<file path="src/rtl/saucer_scheduler_pkg.sv">
`default_nettype none
// +--------------------------------------------------------------------+
// | Module : saucer_scheduler_pkg                                      |
// | Purpose: Shared types for the rescue-saucer scheduler: FSM state   |
// |          encoding, saucer slot index and a slot-to-mask helper.    |
// | Ports  : none (package)                                            |
// | Rev    : 1.0  initial release                                      |
// +--------------------------------------------------------------------+
package saucer_scheduler_pkg;

   localparam int unsigned NUM_SLOTS = 2;

   typedef enum logic [1:0] {
      ST_IDLE  = 2'd0,
      ST_ARMED = 2'd1,
      ST_RIDE  = 2'd2,
      ST_LAND  = 2'd3
   } state_e;

   // Slot 0 is the left saucer, slot 1 the right one.
   typedef logic slot_t;

   // One-hot mask for a slot index.
   function automatic logic [NUM_SLOTS-1:0] slot_mask(input slot_t s);
      slot_mask = (s == 1'b1) ? 2'b10 : 2'b01;
   endfunction

endpackage : saucer_scheduler_pkg
`default_nettype wire

</file>
<file path="src/rtl/saucer_scheduler_pick.sv">
`default_nettype none
// +--------------------------------------------------------------------+
// | Module : saucer_pick                                               |
// | Purpose: Chooses which saucer Qbert boards: lowest set bit of      |
// |          (qb_on_sc & ~sc_used); slot 0 wins a tie.                 |
// | Ports  : qb_on_sc_i [1:0] - per-slot "Qbert on saucer"             |
// |          sc_used_i  [1:0] - consumed-saucer mask                   |
// |          valid_o          - at least one boardable saucer          |
// |          idx_o            - chosen slot (meaningful when valid_o)  |
// | Rev    : 1.0  initial release                                      |
// +--------------------------------------------------------------------+
module saucer_pick
   import saucer_scheduler_pkg::*;
(
   input  logic [1:0] qb_on_sc_i,
   input  logic [1:0] sc_used_i,
   output logic       valid_o,
   output slot_t      idx_o
);

   logic [1:0] w_cand;

   assign w_cand  = qb_on_sc_i & ~sc_used_i;
   assign valid_o = |w_cand;
   // With only two slots, slot 1 is chosen exactly when slot 0 is not a candidate.
   assign idx_o   = ~w_cand[0];

endmodule : saucer_pick
`default_nettype wire

</file>
<file path="src/rtl/saucer_scheduler.sv">
`default_nettype none
// +--------------------------------------------------------------------+
// | Module : saucer_scheduler                                          |
// | Purpose: Runs the two rescue saucers of a level: arms the layers,  |
// |          boards Qbert, freezes his motion during the ride, waits   |
// |          a settle delay after arrival, then consumes the saucer.   |
// |          Includes a ride watchdog and pause/resume/restart.        |
// | Ports  : clk, reset (sync, active-low)                             |
// |          level_start, e_pause, e_resume, e_start, qbert_landed     |
// |          qb_on_sc[1:0], done_move_sc[1:0]  - from saucer layers    |
// |          enable_sc[1:0], mode_saucer[1:0]  - to saucer layers      |
// |          ride_active, ride_sel, qbert_freeze, ride_done,           |
// |          ride_abort, sc_used[1:0], all_used - all registered       |
// | Rev    : 1.0  initial release                                      |
// +--------------------------------------------------------------------+
module saucer_scheduler
   import saucer_scheduler_pkg::*;
#(
   parameter logic [31:0] LAND_CYCLES  = 32'd2_000_000,  // must be >= 1
   parameter logic [31:0] RIDE_TIMEOUT = 32'd50_000_000
) (
   input  logic       clk,
   input  logic       reset,
   input  logic       level_start,
   input  logic       e_pause,
   input  logic       e_resume,
   input  logic       e_start,
   input  logic       qbert_landed,
   input  logic [1:0] qb_on_sc,
   input  logic [1:0] done_move_sc,
   output logic [1:0] enable_sc,
   output logic [1:0] mode_saucer,
   output logic       ride_active,
   output logic       ride_sel,
   output logic       qbert_freeze,
   output logic       ride_done,
   output logic       ride_abort,
   output logic [1:0] sc_used,
   output logic       all_used
);

   state_e      state_q, state_d;
   logic        paused_q, paused_d;
   logic [31:0] cnt_q, cnt_d;
   logic [1:0]  enable_q, enable_d;
   logic [1:0]  mode_q, mode_d;
   logic [1:0]  used_q, used_d;
   logic        all_used_q, all_used_d;
   slot_t       sel_q, sel_d;
   logic        freeze_q, freeze_d;
   logic        active_q, active_d;
   logic        done_q, done_d;
   logic        abort_q, abort_d;

   logic        w_pick_valid;
   slot_t       w_pick_idx;

   saucer_pick u_pick (
      .qb_on_sc_i (qb_on_sc),
      .sc_used_i  (used_q),
      .valid_o    (w_pick_valid),
      .idx_o      (w_pick_idx)
   );

   always_comb begin
      state_d  = state_q;
      paused_d = paused_q;
      cnt_d    = cnt_q;
      enable_d = enable_q;
      mode_d   = mode_q;
      used_d   = used_q;
      sel_d    = sel_q;
      freeze_d = freeze_q;
      active_d = active_q;
      done_d   = 1'b0;
      abort_d  = 1'b0;

      if (paused_q) begin
         // Everything, including any pulse in flight, is held while paused.
         done_d  = done_q;
         abort_d = abort_q;
         if (e_start) begin
            state_d  = ST_IDLE;
            paused_d = 1'b0;
            cnt_d    = 32'd0;
            enable_d = 2'b00;
            mode_d   = 2'b00;
            used_d   = 2'b00;
            sel_d    = 1'b0;
            freeze_d = 1'b0;
            active_d = 1'b0;
            done_d   = 1'b0;
            abort_d  = 1'b0;
         end else if (e_resume && !e_pause) begin
            paused_d = 1'b0;
         end
      end else begin
         // The cycle that samples e_pause still advances; freezing starts after it.
         if (e_pause && (state_q != ST_IDLE)) begin
            paused_d = 1'b1;
         end

         if (level_start) begin
            // Fresh level (or restart): no ride_done for an interrupted ride.
            state_d  = ST_ARMED;
            cnt_d    = 32'd0;
            enable_d = 2'b11;
            mode_d   = 2'b00;
            used_d   = 2'b00;
            freeze_d = 1'b0;
            active_d = 1'b0;
         end else begin
            unique case (state_q)
               ST_IDLE: begin
               end

               ST_ARMED: begin
                  // Only a completed jump boards; a pass-over does not.
                  if (qbert_landed && w_pick_valid) begin
                     sel_d    = w_pick_idx;
                     mode_d   = slot_mask(w_pick_idx);
                     freeze_d = 1'b1;
                     active_d = 1'b1;
                     cnt_d    = 32'd0;
                     state_d  = ST_RIDE;
                  end
               end

               ST_RIDE: begin
                  cnt_d = cnt_q + 32'd1;
                  if (done_move_sc[sel_q]) begin
                     cnt_d   = 32'd0;
                     state_d = ST_LAND;
                  end else if (cnt_q == (RIDE_TIMEOUT - 32'd1)) begin
                     abort_d  = 1'b1;
                     used_d   = used_q | slot_mask(sel_q);
                     enable_d = enable_q & ~slot_mask(sel_q);
                     mode_d   = 2'b00;
                     freeze_d = 1'b0;
                     active_d = 1'b0;
                     cnt_d    = 32'd0;
                     state_d  = ST_ARMED;
                  end
               end

               ST_LAND: begin
                  cnt_d = cnt_q + 32'd1;
                  if (cnt_q == (LAND_CYCLES - 32'd1)) begin
                     done_d   = 1'b1;
                     used_d   = used_q | slot_mask(sel_q);
                     enable_d = enable_q & ~slot_mask(sel_q);
                     mode_d   = 2'b00;
                     freeze_d = 1'b0;
                     active_d = 1'b0;
                     cnt_d    = 32'd0;
                     state_d  = ST_ARMED;
                  end
               end

               default: state_d = ST_IDLE;
            endcase
         end
      end

      all_used_d = (used_d == 2'b11);
   end

   always_ff @(posedge clk) begin
      if (!reset) begin
         state_q    <= ST_IDLE;
         paused_q   <= 1'b0;
         cnt_q      <= 32'd0;
         enable_q   <= 2'b00;
         mode_q     <= 2'b00;
         used_q     <= 2'b00;
         all_used_q <= 1'b0;
         sel_q      <= 1'b0;
         freeze_q   <= 1'b0;
         active_q   <= 1'b0;
         done_q     <= 1'b0;
         abort_q    <= 1'b0;
      end else begin
         state_q    <= state_d;
         paused_q   <= paused_d;
         cnt_q      <= cnt_d;
         enable_q   <= enable_d;
         mode_q     <= mode_d;
         used_q     <= used_d;
         all_used_q <= all_used_d;
         sel_q      <= sel_d;
         freeze_q   <= freeze_d;
         active_q   <= active_d;
         done_q     <= done_d;
         abort_q    <= abort_d;
      end
   end

   assign enable_sc    = enable_q;
   assign mode_saucer  = mode_q;
   assign ride_active  = active_q;
   assign ride_sel     = sel_q;
   assign qbert_freeze = freeze_q;
   assign ride_done    = done_q;
   assign ride_abort   = abort_q;
   assign sc_used      = used_q;
   assign all_used     = all_used_q;

endmodule : saucer_scheduler
`default_nettype wire
</file>
<file path="config.mk">
export PLATFORM = ihp-sg13g2
export DESIGN_NAME = saucer_scheduler
export DESIGN_NICKNAME = d
export VERILOG_FILES = /design/src/rtl/saucer_scheduler_pkg.sv /design/src/rtl/saucer_scheduler_pick.sv /design/src/rtl/saucer_scheduler.sv
export SDC_FILE = /design/constraint.sdc
export NUM_CORES = 1
export LEC_CHECK = 0
export BUFFER_PORTS_ARGS = -buffer_cell sg13g2_buf_1
export CORE_MARGIN = 20
export CORE_UTILIZATION = 50
export DETAILED_ROUTE_END_ITERATION = 8
export GPL_TIMING_DRIVEN = 0
export PLACE_DENSITY = 0.8
export SLEW_MARGIN = 40
export SYNTH_ARGS = -nofsm -noshare
export SYNTH_HDL_FRONTEND = slang
export SYNTH_HIERARCHICAL = 1
export SYNTH_SLANG_ARGS = --single-unit
</file>
<file path="constraint.sdc">
create_clock -name clk -period 3.57 [get_ports clk]
set_clock_uncertainty 0.1 [all_clocks]
set_input_delay 0.1785 -clock clk [delete_from_list [all_inputs] [get_ports clk]]
set_output_delay 0.1785 -clock clk [all_outputs]
set_load 0.01 [all_outputs]
</file>
==> summary.txt, run 1 <==
outcome -> finished clean
CTS sink count -> 46
slowest stage delay, CP -> 310 ps
Placed Cells -> 371
Netlist Area Pre-Place -> 4700 um^2
Slew Limit Fails -> 0
I/O Buffers -> 21
pre-CTS WS -> 1800 ps
DP Wirelength -> 6.41 mm
GRT overflow -> 0
Final setup viols -> 0
die area -> 18800 um^2
Placed Area -> 5220 um^2
vias -> 2295
Clock Latency Late Sink -> 240 ps
syn avg cell area -> 15.7 um^2
crit-path leading delay family -> compound AO/OA/AOI/OAI gates
share of layout cells above drive strength 1 -> 5.24%
Avg Vias per Cell -> 6.01
grt Metal4 use -> 0%
Worst Path Required -> 3580 ps
post-CTS setup buffer count -> 0
# H-tree levels -> 3
Metal3 Resource Use GR -> 9.00%
Hold Violations, Final -> 0
total wire length -> 8.19 mm
hold_buf cts -> 0
total clock buffers created by CTS -> 9
post-CTS sizing -> 0
number of I/O pins -> 23
Metal3 Routed Length -> 3.49 mm
Rel. slew slack -> 80.7%
crit-path max FO -> 8
final setup margin -> 1810 ps
design area -> 5370 um^2
DRT Pass-1 Iters -> 4
overall power -> 1.01 mW
fin crit share -> 49.4%
TAP cells -> 0
Metal4 WL -> 520 um
num rows -> 24
DRT antenna net count -> 0
pin count of the biggest net entering global routing -> 9
Leak -> 229 nW
Area Growth Syn to Fin -> 14.1%
vias in the first global route -> 2202
DIE WIDTH -> 137 um
Clock Tree Buf Depth -> 2
Starting Density -> 53.7%
Most common cell on crit path -> o21ai_1
Seq/Total Area, Yosys -> 47.9%
synth unique cells -> 35
max cap viols -> 0
Iter 0 DRT Violations -> 106
Max Clock Freq -> 567 MHz
Layout fillers -> 464
first-pass GRT wire length -> 13.1 mm
wl on Metal2 -> 4.18 mm
worst vdd ir -> 2.64 mV
CP startpoint kind -> flop
Power per Cell Area -> 189 nW/um^2
yosys warns -> 4
CTS Root Cell -> buf_4
Placeable Area -> 8750 um^2
#FFs+latches synth -> 46
ant diodes -> 0
Final Wtd Congestion -> 0.504
initial antenna violation count -> 0
Vert. Die Dim -> 137 um
final hold slack -> 24.8 ps
worst path bufs/invs -> 1
arrival time at the worst endpoint -> 1770 ps
GRT busiest layer -> Metal2
Worst Tran Pin Value -> 484 ps
worst hold path type -> input port to flop
Layout Utilization -> 61.3%
CTS clk-pin slew, worst paths -> 50 ps
crit end category -> flop
Top FF cell, synth -> dfrbpq_1
GRT Util Overall -> 6.01%
minimum clock period -> 1760 ps
Metal2 Use GR -> 15.9%
fin nets -> 393
CP Cell Sequence -> nand2b_2, o21ai_1, nand3_1, a21oi_2, buf_1, o21ai_1, o21ai_1, nor2_1
TritonCTS clock tree -> done
routed len/inst -> 21.4 um
pins over their fanout limit -> 0
Finished Layout Cells -> 382
Sum Neg Setup Slack -> 0 ps
cells after synthesis -> 299
# DRC -> 0
RSZ-0062 raised after global routing -> no
CP max stage cell -> o21ai_1
critical path type -> flop to flop
==> state kept, by name, indices dropped and copies added, names as in the netlist <==
signal,flops
cnt_q,32
enable_sc,2
mode_saucer,2
sc_used,2
state_q,2
all_used,1
paused_q,1
ride_abort,1
ride_active,1
ride_done,1
ride_sel,1
==> cells in the mapped netlist (4+ instances only) <==
master	instances	share of area [%]
and3_1	7	1.9
xnor2_1	5	1.5
nor3_1	9	1.7
or2_1	4	0.77
nand3_1	18	3.5
buf_1	5	0.77
nor2b_1	5	0.96
nand2_1	31	4.8
xor2_1	17	5.2
a21oi_1	16	3.1
nand2b_1	7	1.4
and2_1	9	1.7
inv_1	12	1.4
o21ai_1	25	4.8
dfrbpq_1	46	48
nor4_1	6	1.4
nand4_1	12	2.8
nor2_1	38	5.9
==> cells by family after synthesis <==
logic type / synth area share (%)
AO/OA/AOI/OAI: 10.1
XOR/XNOR: 6.79
buffers and inverters: 3.47
flip-flops: 47.9
multiplexers: 0.386
other: 0.154
AND/OR/NAND/NOR: 31.1
==> cells in the final DEF, fill, tap and decap left out, types with 6 or more instances in the layout <==
| cell type | instances |
|---|---|
| a21oi_1 | 16 |
| and2_1 | 9 |
| and3_1 | 7 |
| buf_1 | 32 |
| buf_4 | 10 |
| dfrbpq_1 | 46 |
| inv_1 | 14 |
| nand2_1 | 31 |
| nand2b_1 | 7 |
| nand3_1 | 18 |
| nand4_1 | 12 |
| nor2_1 | 38 |
| nor3_1 | 9 |
| nor4_1 | 6 |
| o21ai_1 | 25 |
| tiehi | 46 |
| xor2_1 | 17 |
==> worst paths after layout <==
check / start / end / slack, ps / cells after the start
max: sc_used[0]$_SDFF_PN0_ / cnt_q[20]$_SDFFE_PN0P_ / 1810 / 8
min: e_pause / paused_q$_SDFF_PN0_ / 20 / 3
max reg2reg: sc_used[0]$_SDFF_PN0_ / cnt_q[20]$_SDFFE_PN0P_ / 1810 / 8
min reg2reg: mode_saucer[1]$_SDFFE_PN0P_ / mode_saucer[1]$_SDFFE_PN0P_ / 200 / 2
==> power breakdown <==
| part | internal (mW) | switching, mW |
|---|---|---|
| registers | 0.710 | 0.00627 |
| logic | 0.0281 | 0.0588 |
| clock network | 0.0944 | 0.115 |
==> cell type report <==
cell class	instances	area [um^2]	share of cell area, %
multi-input cells	231	2280	42.4
flip-flops and latches	46	2250	42.0
tie cells	46	334	6.22
repair buffers	27	196	3.65
clock buffers	9	131	2.43
plain buffers	9	98.0	1.83
inverters	12	65.3	1.22
clock inverters	2	10.9	0.203
==> worst reg2reg max path: stages, from the launching register on <==
cell and delay (ps):
dfrbpq_1 200, nand2b_2 140, o21ai_1 60, nand3_1 200, a21oi_2 130, buf_1 200, o21ai_1 210, o21ai_1 310
nor2_1 100
==> per-layer routing <==
metal	part of all wire [%]	vias up
Metal3	43	83
Metal1	-	1199
Metal4	6.3	0
Metal5	0	-
Metal2	51	1013
Power figures use the tool's default switching activity.
==> inputs of run 2 (changes only) <==
- PLACE_DENSITY: 0.8 -> 0.83
- clock period: 3.57 -> 1.5 ns (I/O delays scaled with it)
==> run 2 against run 1 <==
  * Critical path depth rose by 1
  * First-iteration DRC count rose by 69%
  * Non-clock buffer count rose by 57
  * Routed wire length rose by 19%
  * Critical path type unchanged
  * Combinational power rose to 3.5 times the previous value
  * Clock power rose by 130%
  * Sequential power rose by 140%
  * Cell count rose by 15%
  * Register-to-register slack got worse by 1800 ps
  * Count of clock-buffer cells in the layout did not move
==> summary.txt, run 2 (same netlist as run 1, synthesis figures left out) <==
slowest stage delay, CP -> 200 ps (was 310 ps)
worst hold path type -> input port to flop (unchanged)
critical path type -> flop to flop (unchanged)
Area Growth Syn to Fin -> 28.6% (was 14.1%)
# H-tree levels -> 3 (unchanged)
Hold Violations, Final -> 0 (unchanged)
WP depth -> 9 (was 8)
Slew Limit Fails -> 0 (unchanged)
RSZ-0062 raised after global routing -> yes (was no)
CP max stage cell -> dfrbpq_2 (was o21ai_1)
Placeable Area -> 8750 um^2 (unchanged)
DRT antenna net count -> 0 (unchanged)
Rel. slew slack -> 89.3% (was 80.7%)
CTS clk-pin slew, worst paths -> 40 ps (was 50 ps)
most common cell after layout, fill and taps aside -> buf_1
Final setup viols -> 0 (unchanged)
die area -> 18800 um^2 (unchanged)
DP Wirelength -> 6.63 mm (was 6.41 mm)
Clock Tree Buf Depth -> 2 (unchanged)
Worst Setup SP -> cnt_q[14]$_SDFFE_PN0P_ (was sc_used[0]$_SDFF_PN0_)
Metal4 WL -> 851 um (was 520 um)
outcome -> finished clean (unchanged)
overall power -> 2.49 mW (was 1.01 mW)
Sw Pwr -> 445 uW (was 180 uW)
Clock Latency Late Sink -> 230 ps (was 240 ps)
area of the multi-input gates -> 2380 um^2 (was 2280 um^2)
CTS sink count -> 46 (unchanged)
Iter 0 DRT Violations -> 179 (was 106)
worst path bufs/invs -> 3 (was 1)
Flop pwr share -> 68.5% (was 70.7%)
first-pass GRT wire length -> 14.7 mm (was 13.1 mm)
Worst Tran Pin Value -> 267 ps (was 484 ps)
Leak -> 201 nW (was 229 nW)
FF-to-FF setup slack -> 20 ps (was 1810 ps)
Clock Power Share -> 19.4% (was 20.7%)
Sw Share -> 17.9% (was 17.8%)
Int Power -> 2.05 mW (was 832 uW)
wl on Metal2 -> 4.93 mm (was 4.18 mm)
crit-path max FO -> 4 (was 8)
fin crit share -> 98.8% (was 49.4%)
DRT Pass-1 Iters -> 4 (unchanged)
pins over their fanout limit -> 0 (unchanged)
Comb pwr share -> 12.1% (was 8.6%)
Worst Path Required -> 1510 ps (was 3580 ps)
crit-path leading delay family -> simple AND/OR/NAND/NOR gates (was compound AO/OA/AOI/OAI gates)
ant diodes -> 0 (unchanged)
Most common cell on crit path -> buf_1 (was o21ai_1)
arrival time at the worst endpoint -> 1490 ps (was 1770 ps)
max cap viols -> 0 (unchanged)
number of I/O pins -> 23 (unchanged)
Power per Cell Area -> 412 nW/um^2 (was 189 nW/um^2)
CTS Root Cell -> buf_4 (unchanged)
Biggest register -> cnt_q (unchanged)
hold path start -> e_start (was e_pause)
vias -> 2550 (was 2295)
Vert. Die Dim -> 137 um (unchanged)
Layout fillers -> 410 (was 464)
pin count of the biggest net entering global routing -> 9 (unchanged)
final setup margin -> 17.9 ps (was 1810 ps)
share of layout cells above drive strength 1 -> 14.6% (was 5.24%)
max FFs per register -> 32 (unchanged)
routed len/inst -> 22.2 um (was 21.4 um)
GRT Util Overall -> 6.82% (was 6.01%)
# DRC -> 0 (unchanged)
pre-CTS WS -> -377 ps (was 1800 ps)
Max Clock Freq -> 675 MHz (was 567 MHz)
vias in the first global route -> 2343 (was 2202)
fin nets -> 450 (was 393)
CP Cell Sequence -> buf_1, nor2b_1, nand4_1, buf_1, nor3_2, o21ai_1, buf_1, nor3_1, nand2b_1 (was nand2b_2, o21ai_1, nand3_1, a21oi_2, buf_1, o21ai_1, o21ai_1, nor2_1)
minimum clock period -> 1480 ps (was 1760 ps)
GRT overflow -> 0 (unchanged)
initial antenna violation count -> 0 (unchanged)
Avg Vias per Cell -> 5.81 (was 6.01)
CP startpoint kind -> flop (unchanged)
Hold Path Cell Cnt -> 4 (was 3)
DIE WIDTH -> 137 um (unchanged)
Metal3 Routed Length -> 3.97 mm (was 3.49 mm)
most frequent cells in the layout -> buf_1 (71), tiehi (46), nor2_1 (36), dfrbpq_1 (34), nand2_1 (29) (was dfrbpq_1 (46), tiehi (46), nor2_1 (38), buf_1 (32), nand2_1 (31))
register area -> 2280 um^2 (was 2250 um^2)
num rows -> 24 (unchanged)
Worst setup endpoint -> state_q[1]$_SDFFE_PN0P_ (was cnt_q[20]$_SDFFE_PN0P_)
reg-to-reg endpoint -> state_q[1]$_SDFFE_PN0P_ (was cnt_q[20]$_SDFFE_PN0P_)
Final Wtd Congestion -> 0.514 (was 0.504)
Starting Density -> 53.7% (unchanged)
total clock buffers created by CTS -> 9 (unchanged)
I/O Buffers -> 21 (unchanged)
worst reg2reg path depth -> 9 (was 8)
total wire length -> 9.76 mm (was 8.19 mm)
TritonCTS clock tree -> done (unchanged)
TAP cells -> 0 (unchanged)
worst vdd ir -> 4.47 mV (was 2.64 mV)
crit end category -> flop (unchanged)
FF-to-FF Start -> cnt_q[14]$_SDFFE_PN0P_ (was sc_used[0]$_SDFF_PN0_)
-- run 2: changes by cell type in the layout (fill, tap and decap cells not counted), sizes merged --
cell and delta:
buf +55, dlygate4sd3 +2
-- run 2: how the worst min path moves through the flow --
stage,endpoint,slack (ps)
floorplan,paused_q$_SDFF_PN0_,100
global placement,paused_q$_SDFF_PN0_,170
detailed placement,paused_q$_SDFF_PN0_,190
CTS,enable_sc[1]$_SDFFE_PN0P_,60
global route,ride_done$_SDFFE_PN0P_,30
finish,ride_done$_SDFFE_PN0P_,40
-- run 2: power groups by stage --
stage                     registers, mW  logic, mW  clock network [mW]
after floorplan                    1.72      0.140                   0
after global placement             1.73      0.192                   0
after detailed placement           1.73      0.207                   0
after CTS                          1.71      0.251               0.503
after global routing               1.71      0.327               0.539
final                              1.71      0.302               0.483
-- run 2: worst min-delay path: stages --
cell	delay (ps)
buf_1	70
nor2b_2	80
nand2_1	50
a21oi_1	50
-- run 2: per-stage QoR --
| step | std cells | hold WS [ps] | util (%) | setup TNS (ps) | cell area [um^2] |
|---|---|---|---|---|---|
| finish | 439 | 38.3 | 69.1 | 0 | 6050 |
| global route | 439 | 34.7 | 69.1 | -1350 | 6050 |
| floorplan | 344 | 99.2 | - | 0 | 5030 |
| global placement | 365 | 170 | 59.2 | -3140 | 5180 |
| CTS | 412 | 57.2 | 65.2 | 0 | 5710 |
| detailed placement | 371 | 188 | 59.7 | -7170 | 5220 |
-- run 2: area by class of cell --
type,instances,area share (%)
flip-flops and latches,46,37.6
tie cells,46,5.52
inverters,12,1.11
repair buffers,84,12.0
clock buffers,9,2.16
clock inverters,2,0.180
multi-input cells,231,39.3
plain buffers,9,2.07
-- run 2: metal layers --
layer   track usage (%)  part of all wire [%]  up-vias
Metal4            0.294                   8.7        2
Metal2             18.0                    51     1123
Metal1                -                     -     1307
Metal5                0                 0.082        -
Metal3             9.98                    41      118
-- run 2: what timing repair did --
action,in CTS,in global routing
hold endpoints to repair,1,0
setup endpoints to repair,39,40
hold buffers,2,0
pin swaps,17,29
setup buffers,29,30
gates resized for setup,19,28
